==> config.mk <==
export PLATFORM = asap7
export DESIGN_NAME = rr_arb4_flat
export DESIGN_NICKNAME = d
export VERILOG_FILES = /design/src/rtl/rr_arb4_pkg.sv /design/src/rtl/rr_arb4_if.sv /design/src/rtl/rr_arb4_dec2to4_en.sv /design/src/rtl/rr_arb4.sv /design/src/flat_wrapper.sv
export SDC_FILE = /design/constraint.sdc
export NUM_CORES = 1
export LEC_CHECK = 0
export BUFFER_PORTS_ARGS = -buffer_cell BUFx2_ASAP7_75t_R
export CORE_MARGIN = 1.5
export CORE_UTILIZATION = 55
export CORNER = TC
export CTS_CLUSTER_DIAMETER = 15
export DETAILED_ROUTE_END_ITERATION = 8
export PLACE_DENSITY = 0.78
export SLEW_MARGIN = 30
export SYNTH_ARGS = -nofsm -noshare
export SYNTH_HDL_FRONTEND = slang
export SYNTH_SLANG_ARGS = --single-unit
export TNS_END_PERCENT = 20
==> constraint.sdc <==
# times in ps, capacitances in fF
create_clock -name clk -period 460 [get_ports clk]
set_input_delay 92 -clock clk [delete_from_list [all_inputs] [get_ports clk]]
set_output_delay 92 -clock clk [all_outputs]
set_load 5 [all_outputs]
==> src/rtl/rr_arb4_pkg.sv <==
// Shared types, constants and the round-robin winner search for the rr_arb4 arbiter.
package arb_pkg;

  localparam int N_REQ = 4;
  localparam int IDX_W = 2;

  typedef enum logic [0:0] {
    IDLE  = 1'b0,
    GRANT = 1'b1
  } arb_state_e;

  typedef struct packed {
    logic             found;
    logic [IDX_W-1:0] idx;
  } rr_pick_t;

  // Scans last+1, last+2, ... last+N_REQ (wrapping), so 'last' itself has lowest priority.
  function automatic rr_pick_t rr_next(input logic [N_REQ-1:0] req,
                                       input logic [IDX_W-1:0] last);
    rr_pick_t         pick_v;
    logic [IDX_W-1:0] cand_v;
    pick_v.found = 1'b0;
    pick_v.idx   = last;
    for (int i = 1; i <= N_REQ; i++) begin
      cand_v = last + IDX_W'(i);
      if (!pick_v.found && req[cand_v]) begin
        pick_v.found = 1'b1;
        pick_v.idx   = cand_v;
      end
    end
    return pick_v;
  endfunction

endpackage

==> src/rtl/rr_arb4_if.sv <==
// Request/grant bundle between the requesting units (master) and the arbiter (slave).
interface rr_arb4_if #(
  parameter int CNT_W = 8
);
  import arb_pkg::*;

  logic             en;
  logic [N_REQ-1:0] req;
`ifdef RR_LOCK_EN
  logic             lock;
`endif
  logic [N_REQ-1:0] gnt;
  logic [IDX_W-1:0] gnt_idx;
  logic             gnt_vld;
  logic [CNT_W-1:0] hold_cnt;

  modport master (
    output en, req,
`ifdef RR_LOCK_EN
    output lock,
`endif
    input  gnt, gnt_idx, gnt_vld, hold_cnt
  );

  modport slave (
    input  en, req,
`ifdef RR_LOCK_EN
    input  lock,
`endif
    output gnt, gnt_idx, gnt_vld, hold_cnt
  );

endinterface

==> src/rtl/rr_arb4_dec2to4_en.sv <==
// 2-to-4 decoder with enable; output is one-hot when enabled, all zero otherwise.
module dec2to4_en
  import arb_pkg::*;
(
  input  logic [IDX_W-1:0] idx,
  input  logic             en,
  output logic [N_REQ-1:0] y
);

  // One-hot decode gated by enable
  always_comb begin
    y = 4'b0000;
    if (en) begin
      case (idx)
        2'd0:    y = 4'b0001;
        2'd1:    y = 4'b0010;
        2'd2:    y = 4'b0100;
        2'd3:    y = 4'b1000;
        default: y = 4'b0000;
      endcase
    end else begin
      y = 4'b0000;
    end
  end

endmodule

==> src/rtl/rr_arb4.sv <==
// Four-requester round-robin arbiter with hold-limit preemption and a decoded one-hot grant.
// Optional macro RR_LOCK_EN adds a lock input that suppresses preemption while set.
module rr_arb4
  import arb_pkg::*;
#(
  parameter int MAX_HOLD = 8,
  parameter int CNT_W    = 8
) (
  input  logic       clk,
  input  logic       rst_n,
  rr_arb4_if.slave   bus
);

  localparam logic [CNT_W-1:0] HOLD_LAST = CNT_W'(MAX_HOLD - 1);

  arb_state_e       state_r,    state_s;
  logic [IDX_W-1:0] gnt_idx_r,  gnt_idx_s;
  logic             gnt_vld_r,  gnt_vld_s;
  logic [IDX_W-1:0] last_idx_r, last_idx_s;
  logic [CNT_W-1:0] hold_cnt_r, hold_cnt_s;

  logic [N_REQ-1:0] others_s;
  logic             own_req_s;
  logic             lock_s;
  rr_pick_t         pick_any_s;
  rr_pick_t         pick_oth_s;
  logic [N_REQ-1:0] gnt_s;

`ifdef RR_LOCK_EN
  assign lock_s = bus.lock;
`else
  assign lock_s = 1'b0;
`endif

  // Masking the owner keeps a preempted owner from winning its own rotation.
  assign own_req_s  = bus.req[gnt_idx_r];
  assign others_s   = bus.req & ~(N_REQ'(1) << gnt_idx_r);
  assign pick_any_s = rr_next(bus.req, last_idx_r);
  assign pick_oth_s = rr_next(others_s, last_idx_r);

  // Arbitration state register and grant bookkeeping
  always_ff @(posedge clk or negedge rst_n) begin
    if (!rst_n) begin
      state_r    <= IDLE;
      gnt_idx_r  <= 2'd0;
      gnt_vld_r  <= 1'b0;
      last_idx_r <= 2'd3;
      hold_cnt_r <= '0;
    end else begin
      state_r    <= state_s;
      gnt_idx_r  <= gnt_idx_s;
      gnt_vld_r  <= gnt_vld_s;
      last_idx_r <= last_idx_s;
      hold_cnt_r <= hold_cnt_s;
    end
  end

  // Next-state: grant, release, preemption, hold counting and disable
  always_comb begin
    state_s    = state_r;
    gnt_idx_s  = gnt_idx_r;
    gnt_vld_s  = gnt_vld_r;
    last_idx_s = last_idx_r;
    hold_cnt_s = hold_cnt_r;
    case (state_r)
      IDLE: begin
        if (!bus.en) begin
          gnt_vld_s  = 1'b0;
          hold_cnt_s = '0;
        end else if (pick_any_s.found) begin
          state_s    = GRANT;
          gnt_idx_s  = pick_any_s.idx;
          gnt_vld_s  = 1'b1;
          last_idx_s = pick_any_s.idx;
          hold_cnt_s = '0;
        end else begin
          gnt_vld_s  = 1'b0;
        end
      end
      GRANT: begin
        if (!bus.en) begin
          state_s    = IDLE;
          gnt_vld_s  = 1'b0;
          hold_cnt_s = '0;
        end else if (!own_req_s) begin
          if (pick_oth_s.found) begin
            gnt_idx_s  = pick_oth_s.idx;
            last_idx_s = pick_oth_s.idx;
            hold_cnt_s = '0;
          end else begin
            state_s    = IDLE;
            gnt_vld_s  = 1'b0;
            hold_cnt_s = '0;
          end
        end else if ((hold_cnt_r == HOLD_LAST) && pick_oth_s.found && !lock_s) begin
          gnt_idx_s  = pick_oth_s.idx;
          last_idx_s = pick_oth_s.idx;
          hold_cnt_s = '0;
        end else if (hold_cnt_r != HOLD_LAST) begin
          hold_cnt_s = hold_cnt_r + CNT_W'(1);
        end else begin
          hold_cnt_s = hold_cnt_r;
        end
      end
      default: begin
        state_s    = IDLE;
        gnt_vld_s  = 1'b0;
        hold_cnt_s = '0;
      end
    endcase
  end

  dec2to4_en u_dec (
    .idx (gnt_idx_r),
    .en  (gnt_vld_r),
    .y   (gnt_s)
  );

  assign bus.gnt      = gnt_s;
  assign bus.gnt_idx  = gnt_idx_r;
  assign bus.gnt_vld  = gnt_vld_r;
  assign bus.hold_cnt = hold_cnt_r;

endmodule
==> src/flat_wrapper.sv <==
// flat-port wrapper written by rule: the top's interface ports become plain ports
module rr_arb4_flat import arb_pkg::*;
#(
  parameter int MAX_HOLD = 8,
  parameter int CNT_W    = 8
)
  (clk, rst_n, bus_en, bus_req, bus_gnt, bus_gnt_idx, bus_gnt_vld, bus_hold_cnt);
  rr_arb4_if #(.CNT_W(CNT_W)) bus_i ();
  input  logic clk;
  input  logic rst_n;
  input wire logic [$bits(bus_i.en)-1:0] bus_en;
  input wire logic [$bits(bus_i.req)-1:0] bus_req;
  output wire logic [$bits(bus_i.gnt)-1:0] bus_gnt;
  output wire logic [$bits(bus_i.gnt_idx)-1:0] bus_gnt_idx;
  output wire logic [$bits(bus_i.gnt_vld)-1:0] bus_gnt_vld;
  output wire logic [$bits(bus_i.hold_cnt)-1:0] bus_hold_cnt;
  assign bus_i.en = bus_en;
  assign bus_i.req = bus_req;
  assign bus_gnt = bus_i.gnt;
  assign bus_gnt_idx = bus_i.gnt_idx;
  assign bus_gnt_vld = bus_i.gnt_vld;
  assign bus_hold_cnt = bus_i.hold_cnt;
  rr_arb4 #(.MAX_HOLD(MAX_HOLD), .CNT_W(CNT_W)) u_core (.clk(clk), .rst_n(rst_n), .bus(bus_i));
endmodule
== After elaboration in Yosys (flattened, before gate mapping) ==
Index checks and enable logic that the tools add are counted.

* Bits in registers: 14
* Input port bits: 7
* Word-level logic and storage cells: 101

* Add/subtract/negate cells: 4
* $lt $le $gt $ge: 5
* Equal/unequal tests: 14
* Shifts and indexed selects: 1
* Muxes and demuxes: 52
* Bitwise operators: 3
* Reductions and logical operators: 17

{| class="wikitable"
|+ Operators by type and width
! kind !! count
|-
| $mux 8 || 6
|-
| $mux 3 || 8
|-
| $bmux 1 s2 || 9
|-
| $mux 1 || 17
|-
| $pmux 4 s4 || 1
|-
| $pmux 8 s2 || 1
|-
| $lt 2x3->1 const B || 5
|-
| $mux 2 || 6
|-
| $ne 3x3->1 const B || 4
|-
| $add 8x1->8 const B || 1
|-
| $eq 8x3->1 const B || 1
|-
| $ne 8x3->1 const B || 1
|-
| $logic_and 1x1->1 || 7
|-
| $logic_not 1->1 || 6
|-
| $ne 5x5->1 const B || 1
|-
| $reduce_and 5->1 || 1
|-
| $add 2x2->2 const B || 2
|-
| $and 4x4->4 || 1
|-
| $eq 2x2->1 const B || 2
|-
| $mux 4 || 1
|-
| $ne 2x2->1 const B || 2
|-
| $not 4->4 || 1
|-
| $pmux 1 s2 || 2
|-
| $pmux 2 s2 || 1
|-
| 8 further kinds || 9
|}

== Logic depth before layout (Yosys ltp) ==
Gate-level depths: netlist (run 1).

* Word-level depth: 20
* Mapped depth: 9

== Hierarchy ==
A second synthesis (run 1) with hierarchy kept.

* Cells, all modules: 152
* Area, all modules: 18.312 µm²

{| class="wikitable"
|+ Modules (own cells, without submodules)
! module !! times used !! cells each !! area an instance (µm²)
|-
| rr_arb4 || 1 || 146 || 17.802
|-
| dec2to4_en || 1 || 6 || 0.510
|}

== Worst setup path after synthesis (run 1) ==
Ideal clock, no wire load.

* Path type: input to register
* From: input port bus_req[1]
* To: register u_core.hold_cnt_r[1] (netlist: u_core.bus.hold_cnt[1])
* Setup time: 18.5 ps
* Arrival: 329.4 ps
* Data required time: 441.5 ps
* Path slack: 112.0 ps
* Cell stages on the path: 9
* Buffers on the path: 2
* Path through: BUFx2 > INVx1 > OA211x2 > OR3x1 > AO21x1 > BUFx6f > OAI21x1 > OA21x2 > OR2x6

* Cells in the longest elaborated chain, start to end: 18
* Elaborated cells between the ends (all ways): 47
* Those cells by class: eq/ne: 2; mux: 30; bitwise: 1; reduce/logical: 14

{| class="wikitable"
|+ RTL lines
! element !! RTL line !! RTL
|-
| from (decl) || flat_wrapper.sv:12 || <nowiki>input wire logic [$bits(bus_i.req)-1:0] bus_req;</nowiki>
|-
| $and 4x4->4 || rr_arb4.sv:37 || <nowiki>assign others_s = bus.req & ~(N_REQ'(1) << gnt_idx_r);</nowiki>
|-
| $bmux 1 s2 || rr_arb4_pkg.sv:26 || <nowiki>if (!pick_v.found && req[cand_v]) begin</nowiki>
|-
| $mux 1 (implied by the code) || rr_arb4_pkg.sv:26 ||
|-
| $mux 3 || rr_arb4_pkg.sv:26 ||
|-
| $logic_not 1->1 || rr_arb4_pkg.sv:26 ||
|-
| $logic_and 1x1->1 || rr_arb4_pkg.sv:26 ||
|-
| $mux 3 || rr_arb4_pkg.sv:26 ||
|-
| $logic_not 1->1 || rr_arb4_pkg.sv:26 ||
|-
| [... 2 more ...] || n/a ||
|-
| $logic_not 1->1 || rr_arb4_pkg.sv:26 ||
|-
| $logic_and 1x1->1 || rr_arb4_pkg.sv:26 ||
|-
| $mux 3 || rr_arb4_pkg.sv:26 ||
|-
| $logic_and 1x1->1 || rr_arb4.sv:95 || <nowiki>end else if ((hold_cnt_r == HOLD_LAST) && pick_oth_s.found && !lock_s) begin</nowiki>
|-
| $mux 8 || rr_arb4.sv:95 ||
|-
| $mux 8 || rr_arb4.sv:85 || <nowiki>end else if (!own_req_s) begin</nowiki>
|-
| $mux 8 || rr_arb4.sv:81 || <nowiki>if (!bus.en) begin</nowiki>
|-
| $pmux 8 s2 || rr_arb4.sv:65 || <nowiki>case (state_r)</nowiki>
|-
| to (signal assigned) || rr_arb4.sv:54 || <nowiki>hold_cnt_r <= hold_cnt_s;</nowiki>
|-
| to (decl) || rr_arb4.sv:20 || <nowiki>logic [CNT_W-1:0] hold_cnt_r, hold_cnt_s;</nowiki>
|}

Several ways; a longest one is shown, not always the timed one. The select of a mux whose other input is x is not followed.
A chain may end at the register's enable or synchronous reset.

== Final worst setup path (run 1) ==
* From: register u_core.gnt_idx_r[1] (netlist: u_core.bus.gnt_idx[1])
* To: register u_core.hold_cnt_r[1] (netlist: u_core.bus.hold_cnt[1])

* Cells in the longest elaborated chain, start to end: 20
* Elaborated cells between the ends (all ways): 30
* Those cells by class: eq/ne: 1; shift: 1; mux: 18; bitwise: 2; reduce/logical: 8

{| class="wikitable"
|+ RTL lines
! element !! RTL line !! RTL
|-
| from (decl) || rr_arb4.sv:17 || <nowiki>logic [IDX_W-1:0] gnt_idx_r, gnt_idx_s;</nowiki>
|-
| from (signal assigned) || rr_arb4.sv:51 || <nowiki>gnt_idx_r <= gnt_idx_s;</nowiki>
|-
| $shl 1x2->4 || rr_arb4.sv:37 ||
|-
| $not 4->4 || rr_arb4.sv:37 ||
|-
| $and 4x4->4 || rr_arb4.sv:37 ||
|-
| $bmux 1 s2 || rr_arb4_pkg.sv:26 ||
|-
| $mux 1 (implied by the code) || rr_arb4_pkg.sv:26 ||
|-
| $mux 3 || rr_arb4_pkg.sv:26 ||
|-
| $logic_not 1->1 || rr_arb4_pkg.sv:26 ||
|-
| $logic_and 1x1->1 || rr_arb4_pkg.sv:26 ||
|-
| [... 4 more ...] || n/a ||
|-
| $logic_not 1->1 || rr_arb4_pkg.sv:26 ||
|-
| $logic_and 1x1->1 || rr_arb4_pkg.sv:26 ||
|-
| $mux 3 || rr_arb4_pkg.sv:26 ||
|-
| $logic_and 1x1->1 || rr_arb4.sv:95 ||
|-
| $mux 8 || rr_arb4.sv:95 ||
|-
| $mux 8 || rr_arb4.sv:85 ||
|-
| $mux 8 || rr_arb4.sv:81 ||
|-
| $pmux 8 s2 || rr_arb4.sv:65 ||
|}

Several ways; a longest one is shown, not always the timed one. The select of a mux whose other input is x is not followed.

==> key figures, run 1 <==
Detailed routing
  – Initial DRC Count: 78
  – Total number of vias: 1596
  – DR DRC count: 0
  – Post-Route WL: 382 um
  – Drt wl/cell: 1.65 um
  – Vias per cell: 6.88
  – First-pass DRT Iterations: 4
  – Post-DRT Antenna Nets: 0

Layout
  – Final #Nets: 198
  – Layout area overhead: 14.7%
  – Ant. Diodes: 0
  – Fraction of layout cells with a size suffix above 1: 34.7%
  – Fillers: 187
  – Seq. cell area: 5.31 um2
  – Area of the multi-input gates: 12.1 um2

Pwr
  – IR drop worst, VDD: 2.78 mV
  – PwrDens: 12100 mW/mm2
  – Power, Total: 0.000270 W
  – Pleak: 16.6 nW

STA
  – Achievable Freq: 2620 MHz
  – Final setup fails: 0
  – Slew @ Worst Pin: 122 ps
  – Slew headroom: 61.8%
  – Tmin final: 381 ps
  – Setup repair after global routing missed its margin: false
  – Slew Limit Fails: 0
  – Final Hold Viols: 0
  – Setup TNS Final: 0 ps
  – Final period utilization: 82.9%
  – Skew final: 3.51 ps

Synth
  – Count leader, synth: INVx1
  – Mapped cell area: 19.5 um2
  – Post-synthesis sequential area ratio: 27.2%
  – Dominant cells by area after synthesis: DFFASRHQNx1 27%, NAND2x1 6.3%, AO21x1 5.4%, OA211x2 5.4%, OA21x2 5.2%
  – Most instantiated cells after synthesis: 19 x INVx1, 14 x DFFASRHQNx1, 14 x NAND2x1
  – Area share of the largest cell type after synthesis: 27.2%
  – Synth Flop Type: DFFASRHQNx1
  – Synth Register Bits: 14
  – Yosys warns: 1
  – Post-synthesis instance total: 160
  – Netlist cell types: 38
  – Largest area contributor in the netlist: DFFASRHQNx1
  – Syn avg cell area: 0.122 um2
  – Post-synth ARST share: 100%

Worst setup path
  – WP data arrival: 408 ps
  – CP Cell Sequence: OA211x2 -> OR3x1 -> AO21x1 -> OAI21x1 -> OA21x2 -> OR2x6
  – Reg2Reg Depth: 6
  – CP Max Fanout: 9
  – Worst path max stage delay: 107 ps
  – Worst EP required: 487 ps
  – Slowest CP cell: DFFASRHQNx1
  – Worst setup path category: flip-flop to flip-flop
  – Worst Setup Start Kind: flip-flop
  – CP endpoint kind: flip-flop

Global routing
  – First-pass GRT wire length: 619 um
  – Gr usage total: 5.91%
  – Vias in the first global route: 1380
  – GRT overflow: 0
  – Pin count of the biggest net entering global routing: 16

Clock network
  – Hold-fix buffer count after cts: 0
  – Max Root-Sink Buffers: 2
  – CTS clock-pin slew for the worst setup and hold paths: 26 ps
  – Clock latency on the worst-skew pair: 42 ps
  – CTS Buf Count: 3
  – CTS Root Cell: BUFx2
  – Clk sinks: 14
  – TritonCTS clock tree: done
  – Resized Gates After CTS: 0
  – H-tree level count: 1
  – Setup Buffers After CTS: 0

Floorplanning
  – Initial core utilization: 57.9%
  – # IOs: 22
  – Die W: 8.95 um
  – Row Count: 21
  – Die height: 8.95 um
  – Die Area: 80.2 um2
  – Core ar.: 33.7 um2

Placed design
  – # port buffers: 21
  – Gp weighted congestion: 0.498
  – DP HPWL: 309 um

Outcome
  – Status: completed

Job
  – Max-Cap Viols: 0

Hold path
  – Hold Crit Class: primary input to asynchronous set/reset pin
==> worst max-delay path: cells and delay by family (launching register included) <==
family,cells,cell delay (ps)
flops,1,107
compound gates,4,198
simple gates,2,59
==> stage by stage <==
step	setup WS (ps)	util (%)	area, um2	cells	hold WS (ps)
CTS	79.2	66.4	22.4	232	49.1
detailed placement	80.1	65.2	22.0	228	62.7
floorplan	112	-	20.1	173	65.3
finish	78.5	66.4	22.4	232	48.4
global route	67.5	66.4	22.4	232	48.7
global placement	85.9	65.2	22.0	228	62.6
==> final timing paths <==
| check | startpoint | endpoint | slack, ps |
|---|---|---|---|
| setup / recovery | u_core.bus.gnt_idx[1]$_DFFE_PN0P_ | u_core.bus.hold_cnt[1]$_DFFE_PN0P_ | 79 |
| hold / removal | rst_n | u_core.bus.hold_cnt[4]$_DFFE_PN0P_ | 48 |
| setup reg to reg | u_core.bus.gnt_idx[1]$_DFFE_PN0P_ | u_core.bus.hold_cnt[1]$_DFFE_PN0P_ | 79 |
| hold reg to reg | u_core.last_idx_r[0]$_DFFE_PN1P_ | u_core.last_idx_r[0]$_DFFE_PN1P_ | 61 |
| max in group asynchronous | rst_n | u_core.last_idx_r[0]$_DFFE_PN1P_ | 369 |
| min in group clk | u_core.last_idx_r[0]$_DFFE_PN1P_ | u_core.last_idx_r[0]$_DFFE_PN1P_ | 61 |
==> per-layer routing <==
layer	share of wire, %	GRT usage, %	up-vias	wire length, um
M7	0	0	-	0
M6	0	0	0	0
M5	3.4	1.41	0	13
M4	8.6	1.98	19	33
M3	50	11.1	108	190
M2	38	14.4	855	145
M1	-	-	614	-
==> sequential cells by signal (all words and copies together) (netlist names) <==
register,cells
u_core.bus.gnt_idx,2
u_core.bus.gnt_vld,1
u_core.bus.hold_cnt,8
u_core.last_idx_r,2
u_core.state_r,1
==> power breakdown <==
group	switching (W)	internal, W
registers	0.0000169	0.0000379
clock network	0.0000113	0.0000139
logic	0.000102	0.0000882
total	0.000130	0.000140
==> cell usage in the layout (no fill, tap or decap), drive strengths merged <==
cell and count:
AO32 3, AND4 4, OR5 1, OA211 9, BUF 27, TIEHI 14
OA21 10, OR2 5, OR4 4, OAI22 2, AOI22 1, AO22 1
AO21 12, AO221 5, INV 21, AND5 1, AND3 9, DFFASRHQN 14
NAND3 1, OR3 8, NAND2 15, AOI21 3, NOR2 4, XNOR2 2
AND2 5, OAI21 6, XOR2 2, NOR3 1
==> final cells by class <==
class / instances / share of cell area (%)
Clock buffer: 4 / 1.76
Inverter: 21 / 4.63
Multi-Input combinational cell: 114 / 54.0
Sequential cell: 14 / 23.7
Tap cell: 42 / 5.48
Tie cell: 14 / 2.74
Timing Repair Buffer: 23 / 7.63
==> cell families after synthesis <==
logic type / Yosys count / synth area share, %
other: 1 / 0.224
AO/OA/AOI/OAI: 52 / 29.8
buffers and inverters: 31 / 10.6
flip-flops: 14 / 27.2
AND/OR/NAND/NOR: 58 / 28.7
XOR/XNOR: 4 / 3.37
No activity file was read; power rests on OpenSTA's default activity.
==> run 2, diff against run 1 <==
--- a/config.mk
+++ b/config.mk
@@ -7,7 +7,7 @@
 export LEC_CHECK = 0
 export BUFFER_PORTS_ARGS = -buffer_cell BUFx2_ASAP7_75t_R
 export CORE_MARGIN = 1.5
-export CORE_UTILIZATION = 55
+export CORE_UTILIZATION = 52
 export CORNER = TC
 export CTS_CLUSTER_DIAMETER = 15
 export DETAILED_ROUTE_END_ITERATION = 8
==> constraint.sdc (replaced) <==
# times in ps, capacitances in fF
create_clock -name clk -period 305 [get_ports clk]
set_input_delay 61 -clock clk [delete_from_list [all_inputs] [get_ports clk]]
set_output_delay 61 -clock clk [all_outputs]
set_load 5 [all_outputs]
==> run 2 against run 1 <==
  * The run now ends with negative setup slack unresolved
  * Fmax up 21%
  * Combinational power up 89%
  * Clock skew about the same
  * Worst setup slack worse by 89 ps
  * Flip-flop and latch count unchanged
  * Utilization up 3.0 points
  * Design area up 12%
  * Hold slack worse by 31 ps
  * Clock-buffer cell count unchanged
  * Global-route usage up 0.40 points
  * Clock power up 55%
  * Via count up 6.3%
  * Critical path type unchanged
  * Largest cell class unchanged
==> key figures, run 2 (same netlist as run 1, synthesis figures left out) <==
Layout
  – Post-Layout Cell Count: 261
  – Fraction of layout cells with a size suffix above 1: 43.3%
  – Final #Nets: 225
  – Final Instance Area: 25.1 um2
  – Fillers: 202
  – Ant. Diodes: 0
  – Most frequent cells in the layout: 25 x BUFx3, 24 x BUFx2, 19 x INVx1
  – Layout area overhead: 28.9%
  – Most common cell after layout, fill and taps aside: BUFx3
  – Max reg flops: 8

Detailed routing
  – Drt wl/cell: 1.62 um
  – Post-DRT Antenna Nets: 0
  – Vias per cell: 6.50
  – DR DRC count: 0
  – Post-Route WL: 422 um
  – Initial DRC Count: 30
  – Total number of vias: 1696
  – First-pass DRT Iterations: 4

Placed design
  – Gp weighted congestion: 0.495
  – # port buffers: 21
  – DP HPWL: 347 um
  – DP Cell Count: 255
  – Post-DP Area: 24.4 um2

Hold path
  – Hold Crit Class: primary input to asynchronous set/reset pin

Floorplanning
  – Die height: 9.12 um
  – Die Area: 83.2 um2
  – Initial core utilization: 53.8%
  – # IOs: 22
  – Core ar.: 36.2 um2
  – Row Count: 22
  – Die W: 9.12 um

Clock network
  – TritonCTS clock tree: done
  – CTS Buf Count: 3
  – CTS Root Cell: BUFx2
  – Max Root-Sink Buffers: 2
  – Hold-fix buffer count after cts: 0
  – CTS clock-pin slew for the worst setup and hold paths: 25 ps
  – Clk sinks: 14
  – Clock latency on the worst-skew pair: 43 ps
  – H-tree level count: 1

Global routing
  – Pin count of the biggest net entering global routing: 15
  – GR Util M2: 13.9%
  – M4 Use GR: 1.33%
  – GRT M3 Usage: 13.1%
  – First-pass GRT wire length: 710 um
  – Gr usage total: 6.31%
  – Global routing's busiest layer: M2
  – GRT overflow: 0
  – Vias in the first global route: 1610

Outcome
  – Failing checks: negative setup slack
  – Status: finished with violations

Job
  – Max-Cap Viols: 0

STA
  – Setup TNS Final: -24.0 ps
  – Final period utilization: 103%
  – Skew final: 3.52 ps
  – Setup repair after global routing missed its margin: true
  – Slew @ Worst Pin: 65.3 ps
  – Final setup fails: 6
  – Achievable Freq: 3170 MHz
  – PnR worst setup slack: -10.2 ps
  – Slew Limit Fails: 0
  – Slew headroom: 79.6%
  – Final Hold Viols: 0
  – Tmin final: 315 ps

Pwr
  – Pleak: 20.5 nW
  – PwrDens: 18400 mW/mm2
  – IR drop worst, VDD: 4.11 mV

Worst setup path
  – CP Max Fanout: 12
  – Worst setup path category: flip-flop to flip-flop
  – Worst Setup Start Kind: flip-flop
  – Worst EP required: 333 ps
  – CP endpoint kind: flip-flop
  – WP data arrival: 343 ps
run 2: report_power, final:
group / internal (W) / switching, W
clock network: 0.0000210 / 0.0000181
logic: 0.000177 / 0.000182
registers: 0.0000570 / 0.00000880
run 2: critical path, stage by stage, from the launching register on:
cell and delay [ps]:
DFFASRHQNx1 69, BUFx6f 29, XOR2x2 38, NAND2x1 15, AO221x1 34, NAND3x1 17, OA211x2 33, AND4x2 39
XNOR2x1 23
run 2: layout make-up:
class                           count  area [um2]  area share, %
Clock buffer                        4       0.394           1.57
Inverter                           21        1.04           4.12
Multi-Input combinational cell    114        12.2           48.6
Sequential cell                    14        5.31           21.1
Tap cell                           44        1.28           5.10
Tie cell                           14       0.612           2.44
Timing Repair Buffer               50        4.30           17.1
run 2: through the flow:
| stage | hold WS (ps) | setup WS (ps) | total power, W | utilization [%] |
|---|---|---|---|---|
| floorplan | 34.3 | -27.6 | 0.000349 | - |
| global placement | 66.4 | -8.20 | 0.000410 | 67.4 |
| detailed placement | 65.7 | -17.3 | 0.000416 | 67.4 |
| CTS | 18.0 | -10.6 | 0.000460 | 69.1 |
| global route | 17.2 | -18.1 | 0.000479 | 69.3 |
| finish | 17.8 | -10.2 | 0.000464 | 69.3 |
run 2: metal layers:
metal  part of all wire, %  vias to the layer above  routed length, um
M7                       0                        -                  0
M6                       0                        0                  0
M5                     3.3                        0                 14
M4                      11                       14                 45
M3                      51                      111                216
M2                      35                      904                147
M1                       -                      667                  -
run 2: worst paths after layout:
kind / startpoint / to / slack [ps] / depth (start not counted)
max in group asynchronous: rst_n / u_core.last_idx_r[1]$_DFFE_PN1P_ / 246 / 1
setup / recovery: u_core.last_idx_r[0]$_DFFE_PN1P_ / u_core.last_idx_r[0]$_DFFE_PN1P_ / -10 / 8
hold reg to reg: u_core.last_idx_r[1]$_DFFE_PN1P_ / u_core.last_idx_r[1]$_DFFE_PN1P_ / 65 / 1
setup reg to reg: u_core.last_idx_r[0]$_DFFE_PN1P_ / u_core.last_idx_r[0]$_DFFE_PN1P_ / -10 / 8
hold / removal: rst_n / u_core.bus.gnt_vld$_DFFE_PN0P_ / 18 / 1
min in group clk: bus_en / u_core.state_r$_DFF_PN0_ / 45 / 2
run 2: what timing repair did:
action	4_1_cts	5_1_grt
gates resized for setup	1	0
endpoints found under the hold margin	0	0
pin swaps	0	4
endpoints found under the setup margin	5	9
setup buffers	1	1
==> run 3, diff against run 2 <==
--- a/config.mk
+++ b/config.mk
@@ -6,14 +6,18 @@
 export NUM_CORES = 1
 export LEC_CHECK = 0
 export BUFFER_PORTS_ARGS = -buffer_cell BUFx2_ASAP7_75t_R
+export CORE_ASPECT_RATIO = 1.4
 export CORE_MARGIN = 1.5
-export CORE_UTILIZATION = 52
+export CORE_UTILIZATION = 51
 export CORNER = TC
 export CTS_CLUSTER_DIAMETER = 15
 export DETAILED_ROUTE_END_ITERATION = 8
-export PLACE_DENSITY = 0.78
+export PLACE_DENSITY = 0.77
+export RECOVER_POWER = 100
 export SLEW_MARGIN = 30
 export SYNTH_ARGS = -nofsm -noshare
 export SYNTH_HDL_FRONTEND = slang
+export SYNTH_HIERARCHICAL = 1
+export SYNTH_MINIMUM_KEEP_SIZE = 0
 export SYNTH_SLANG_ARGS = --single-unit
 export TNS_END_PERCENT = 20
==> run 3 against run 2 <==
  * The run still ends with negative setup slack unresolved
  * Hold slack worse by 0.26 ps
  * Clock power is 1% lower
  * Synthesized area decreased by 6.1%
  * Combinational power is 13% lower
  * Final cell count grew 1.9%
  * Clock-buffer cell count did not move
  * Critical path depth unchanged
  * Sequential power hardly changed
  * First-iteration DRC count grew 43%
  * Non-clock buffer count rose by 5
  * Utilization is 3.9 points higher
==> key figures, run 3 <==
Floorplanning
  – # IOs: 22
  – Die height: 10.1 um
  – Die W: 8.06 um
  – Initial core utilization: 54.0%
  – Die Area: 81.4 um2
  – Row Count: 25
  – Core ar.: 33.9 um2

Synth
  – Synth Flop Type: DFFASRHQNx1
  – Post-synthesis instance total: 152
  – Post-synth ARST share: 100%
  – Synth Register Bits: 14
  – Post-synthesis sequential area ratio: 29.0%
  – Most instantiated cells after synthesis: 21 x INVx1, 15 x AO21x1, 15 x OA21x2
  – Syn avg cell area: 0.120 um2
  – Mapped cell area: 18.3 um2
  – Largest area contributor in the netlist: DFFASRHQNx1
  – Area share of the largest cell type after synthesis: 29.0%
  – Yosys warns: 34
  – Count leader, synth: INVx1
  – Dominant cells by area after synthesis: DFFASRHQNx1 29%, OA21x2 8.4%, AO21x1 7.2%, OAI21x1 5.7%, INVx1 5.0%
  – Netlist cell types: 35

Worst setup path
  – WP data arrival: 345 ps
  – Worst path max stage delay: 74 ps
  – CP Launch Point: u_core/bus.gnt_idx[1]$_DFFE_PN0P_
  – CP endpoint kind: flip-flop
  – Reg2Reg Depth: 8
  – Worst reg2reg path endpoint: u_core/bus.hold_cnt[3]$_DFFE_PN0P_
  – Slowest CP cell: DFFASRHQNx1
  – Worst EP required: 329 ps
  – Worst setup path category: flip-flop to flip-flop
  – CP Cell Sequence: BUFx2 -> BUFx3 -> NAND2x1 -> OA211x2 -> OR3x1 -> OR3x2 -> OR3x1 -> OAI21x1
  – Critical Path Sink: u_core/bus.hold_cnt[3]$_DFFE_PN0P_
  – Worst R2R Setup Slack: -17 ps
  – CP Max Fanout: 5
  – Reg2Reg Launch Point: u_core/bus.gnt_idx[1]$_DFFE_PN0P_
  – Worst Setup Start Kind: flip-flop
  – Most frequent CP cell: OR3x1

Pwr
  – Power, Total: 0.000415 W
  – Sw Share: 43.3%
  – PwrDens: 16700 mW/mm2
  – Cell-internal power: 0.000235 W
  – IR drop worst, VDD: 4.99 mV
  – Sequential power share: 15.8%
  – Clock network power share: 9.3%
  – Logic pwr share: 74.9%
  – Switching power total: 0.000180 W
  – Pleak: 20.2 nW

STA
  – Slew Limit Fails: 0
  – PnR worst setup slack: -16.5 ps
  – Achievable Freq: 3110 MHz
  – Setup repair after global routing missed its margin: true
  – Slew @ Worst Pin: 63.9 ps
  – Final period utilization: 105%
  – Setup TNS Final: -103 ps
  – Slew headroom: 80.0%
  – Skew final: 4.59 ps
  – Final setup fails: 11
  – Final Hold Viols: 0
  – Tmin final: 322 ps

Clock network
  – Clk sinks: 14
  – CTS Root Cell: BUFx2
  – Max Root-Sink Buffers: 2
  – CTS clock-pin slew for the worst setup and hold paths: 28 ps
  – CTS Buf Count: 3
  – Clock latency on the worst-skew pair: 43 ps
  – TritonCTS clock tree: done
  – H-tree level count: 1

Layout
  – Final #Nets: 224
  – Fraction of layout cells with a size suffix above 1: 51.4%
  – Max reg flops: 8
  – Fillers: 180
  – Area of the multi-input gates: 11.4 um2
  – Seq. cell area: 5.31 um2
  – Ant. Diodes: 0
  – Final Instance Area: 24.8 um2
  – Layout area overhead: 35.7%
  – Most frequent cells in the layout: 28 x BUFx2, 28 x BUFx3, 19 x INVx1

Detailed routing
  – Total number of vias: 1610
  – Drt wl/cell: 1.51 um
  – Post-Route WL: 401 um
  – Post-DRT Antenna Nets: 0
  – First-pass DRT Iterations: 4
  – Initial DRC Count: 43
  – DR DRC count: 0
  – Vias per cell: 6.05

Placed design
  – # port buffers: 21
  – Gp weighted congestion: 0.555
  – DP HPWL: 342 um
  – Post-DP Area: 23.8 um2

Global routing
  – Pin count of the biggest net entering global routing: 15
  – GRT overflow: 0
  – Vias in the first global route: 1568
  – First-pass GRT wire length: 689 um
  – Gr usage total: 6.30%

Job
  – Max-Cap Viols: 0

Outcome
  – Status: finished with violations
  – Failing checks: negative setup slack

Hold path
  – Hold Crit Class: primary input to asynchronous set/reset pin
-- run 3: cell types whose count changed after synthesis, moves of 3 or more --
cell     delta
OAI21x1     +3
OR2x2       +3
AND3x1      -7
AND4x2      -3
AND2x2      +3
AND3x2      +3
AO221x1     -4
NAND2x1     -7
AO21x1      +3
OA21x2      +5
-- run 3: cells by family after synthesis --
kind of cell,after synthesis,synth area share (%)
AOI/OAI and AO/OA,58,35.8
other,1,0.239
DFF,14,29.0
buffers and inverters,31,9.63
and+or+nand+nor,46,23.6
xor gates and xnor gates,2,1.75
-- run 3: worst max-delay path: cells and delay by family, from the launching register on --
family / cells / cell delay [ps]
flip-flops: 1 / 74
AO/OA/AOI/OAI: 2 / 48
AND/OR/NAND/NOR: 4 / 130
buffers and inverters: 2 / 47
-- run 3: timing repair --
action                     CTS  global route
setup buffers                4             1
pin swaps                    2             9
setup endpoints to repair   11            15
gates resized for setup      0             7
hold buffers                 0             0
-- run 3: per-layer routing --
metal | vias up | wire length (um) | track usage [%]
M1 | 646 | - | -
M2 | 854 | 127 | 11.3
M3 | 93 | 234 | 15.8
M4 | 17 | 27 | 0.790
M5 | 0 | 11 | 2.10
M6 | 0 | 0 | 0
M7 | - | 0 | 0
-- run 3: layout make-up --
type | count | share of cell area, %
Tie cell | 14 | 2.46
Tap cell | 50 | 5.87
Clock buffer | 4 | 1.58
Multi-Input combinational cell | 106 | 46.1
Sequential cell | 14 | 21.4
Timing Repair Buffer | 55 | 18.4
Inverter | 23 | 4.28
-- run 3: how the worst min path moves through the flow --
stage | start | to | slack (ps) | cells after the start
6_report | rst_n | u_core/state_r$_DFF_PN0_ | 18 | 1
5_1_grt | rst_n | u_core/bus.gnt_vld$_DFFE_PN0P_ | 17 | 1
3_3_place_gp | rst_n | u_core/bus.hold_cnt[0]$_DFFE_PN0P_ | 70 | 1
3_5_place_dp | rst_n | u_core/bus.gnt_vld$_DFFE_PN0P_ | 70 | 1
4_1_cts | rst_n | u_core/bus.hold_cnt[0]$_DFFE_PN0P_ | 18 | 1
2_1_floorplan | rst_n | u_core/last_idx_r[0]$_DFFE_PN1P_ | 34 | 0
-- run 3: metrics by stage --
| step | util [%] | setup slack (ps) | cells | hold WS, ps |
|---|---|---|---|---|
| after CTS | 72.4 | -16.6 | 265 | 17.8 |
| final | 73.3 | -16.5 | 266 | 17.5 |
| after floorplan | - | -24.7 | 165 | 34.3 |
| after detailed placement | 70.2 | -22.5 | 257 | 69.7 |
| after global routing | 73.3 | -24.3 | 266 | 17.2 |
| after global placement | 70.2 | -17.5 | 257 | 69.5 |
-- run 3: power groups by stage --
stage               clock network [W]  registers [W]  logic (W)
CTS                         0.0000389      0.0000658   0.000301
floorplan                           0      0.0000653   0.000223
finish                      0.0000387      0.0000655   0.000311
global route                0.0000406      0.0000665   0.000322
detailed placement                  0      0.0000673   0.000289
global placement                    0      0.0000673   0.000284
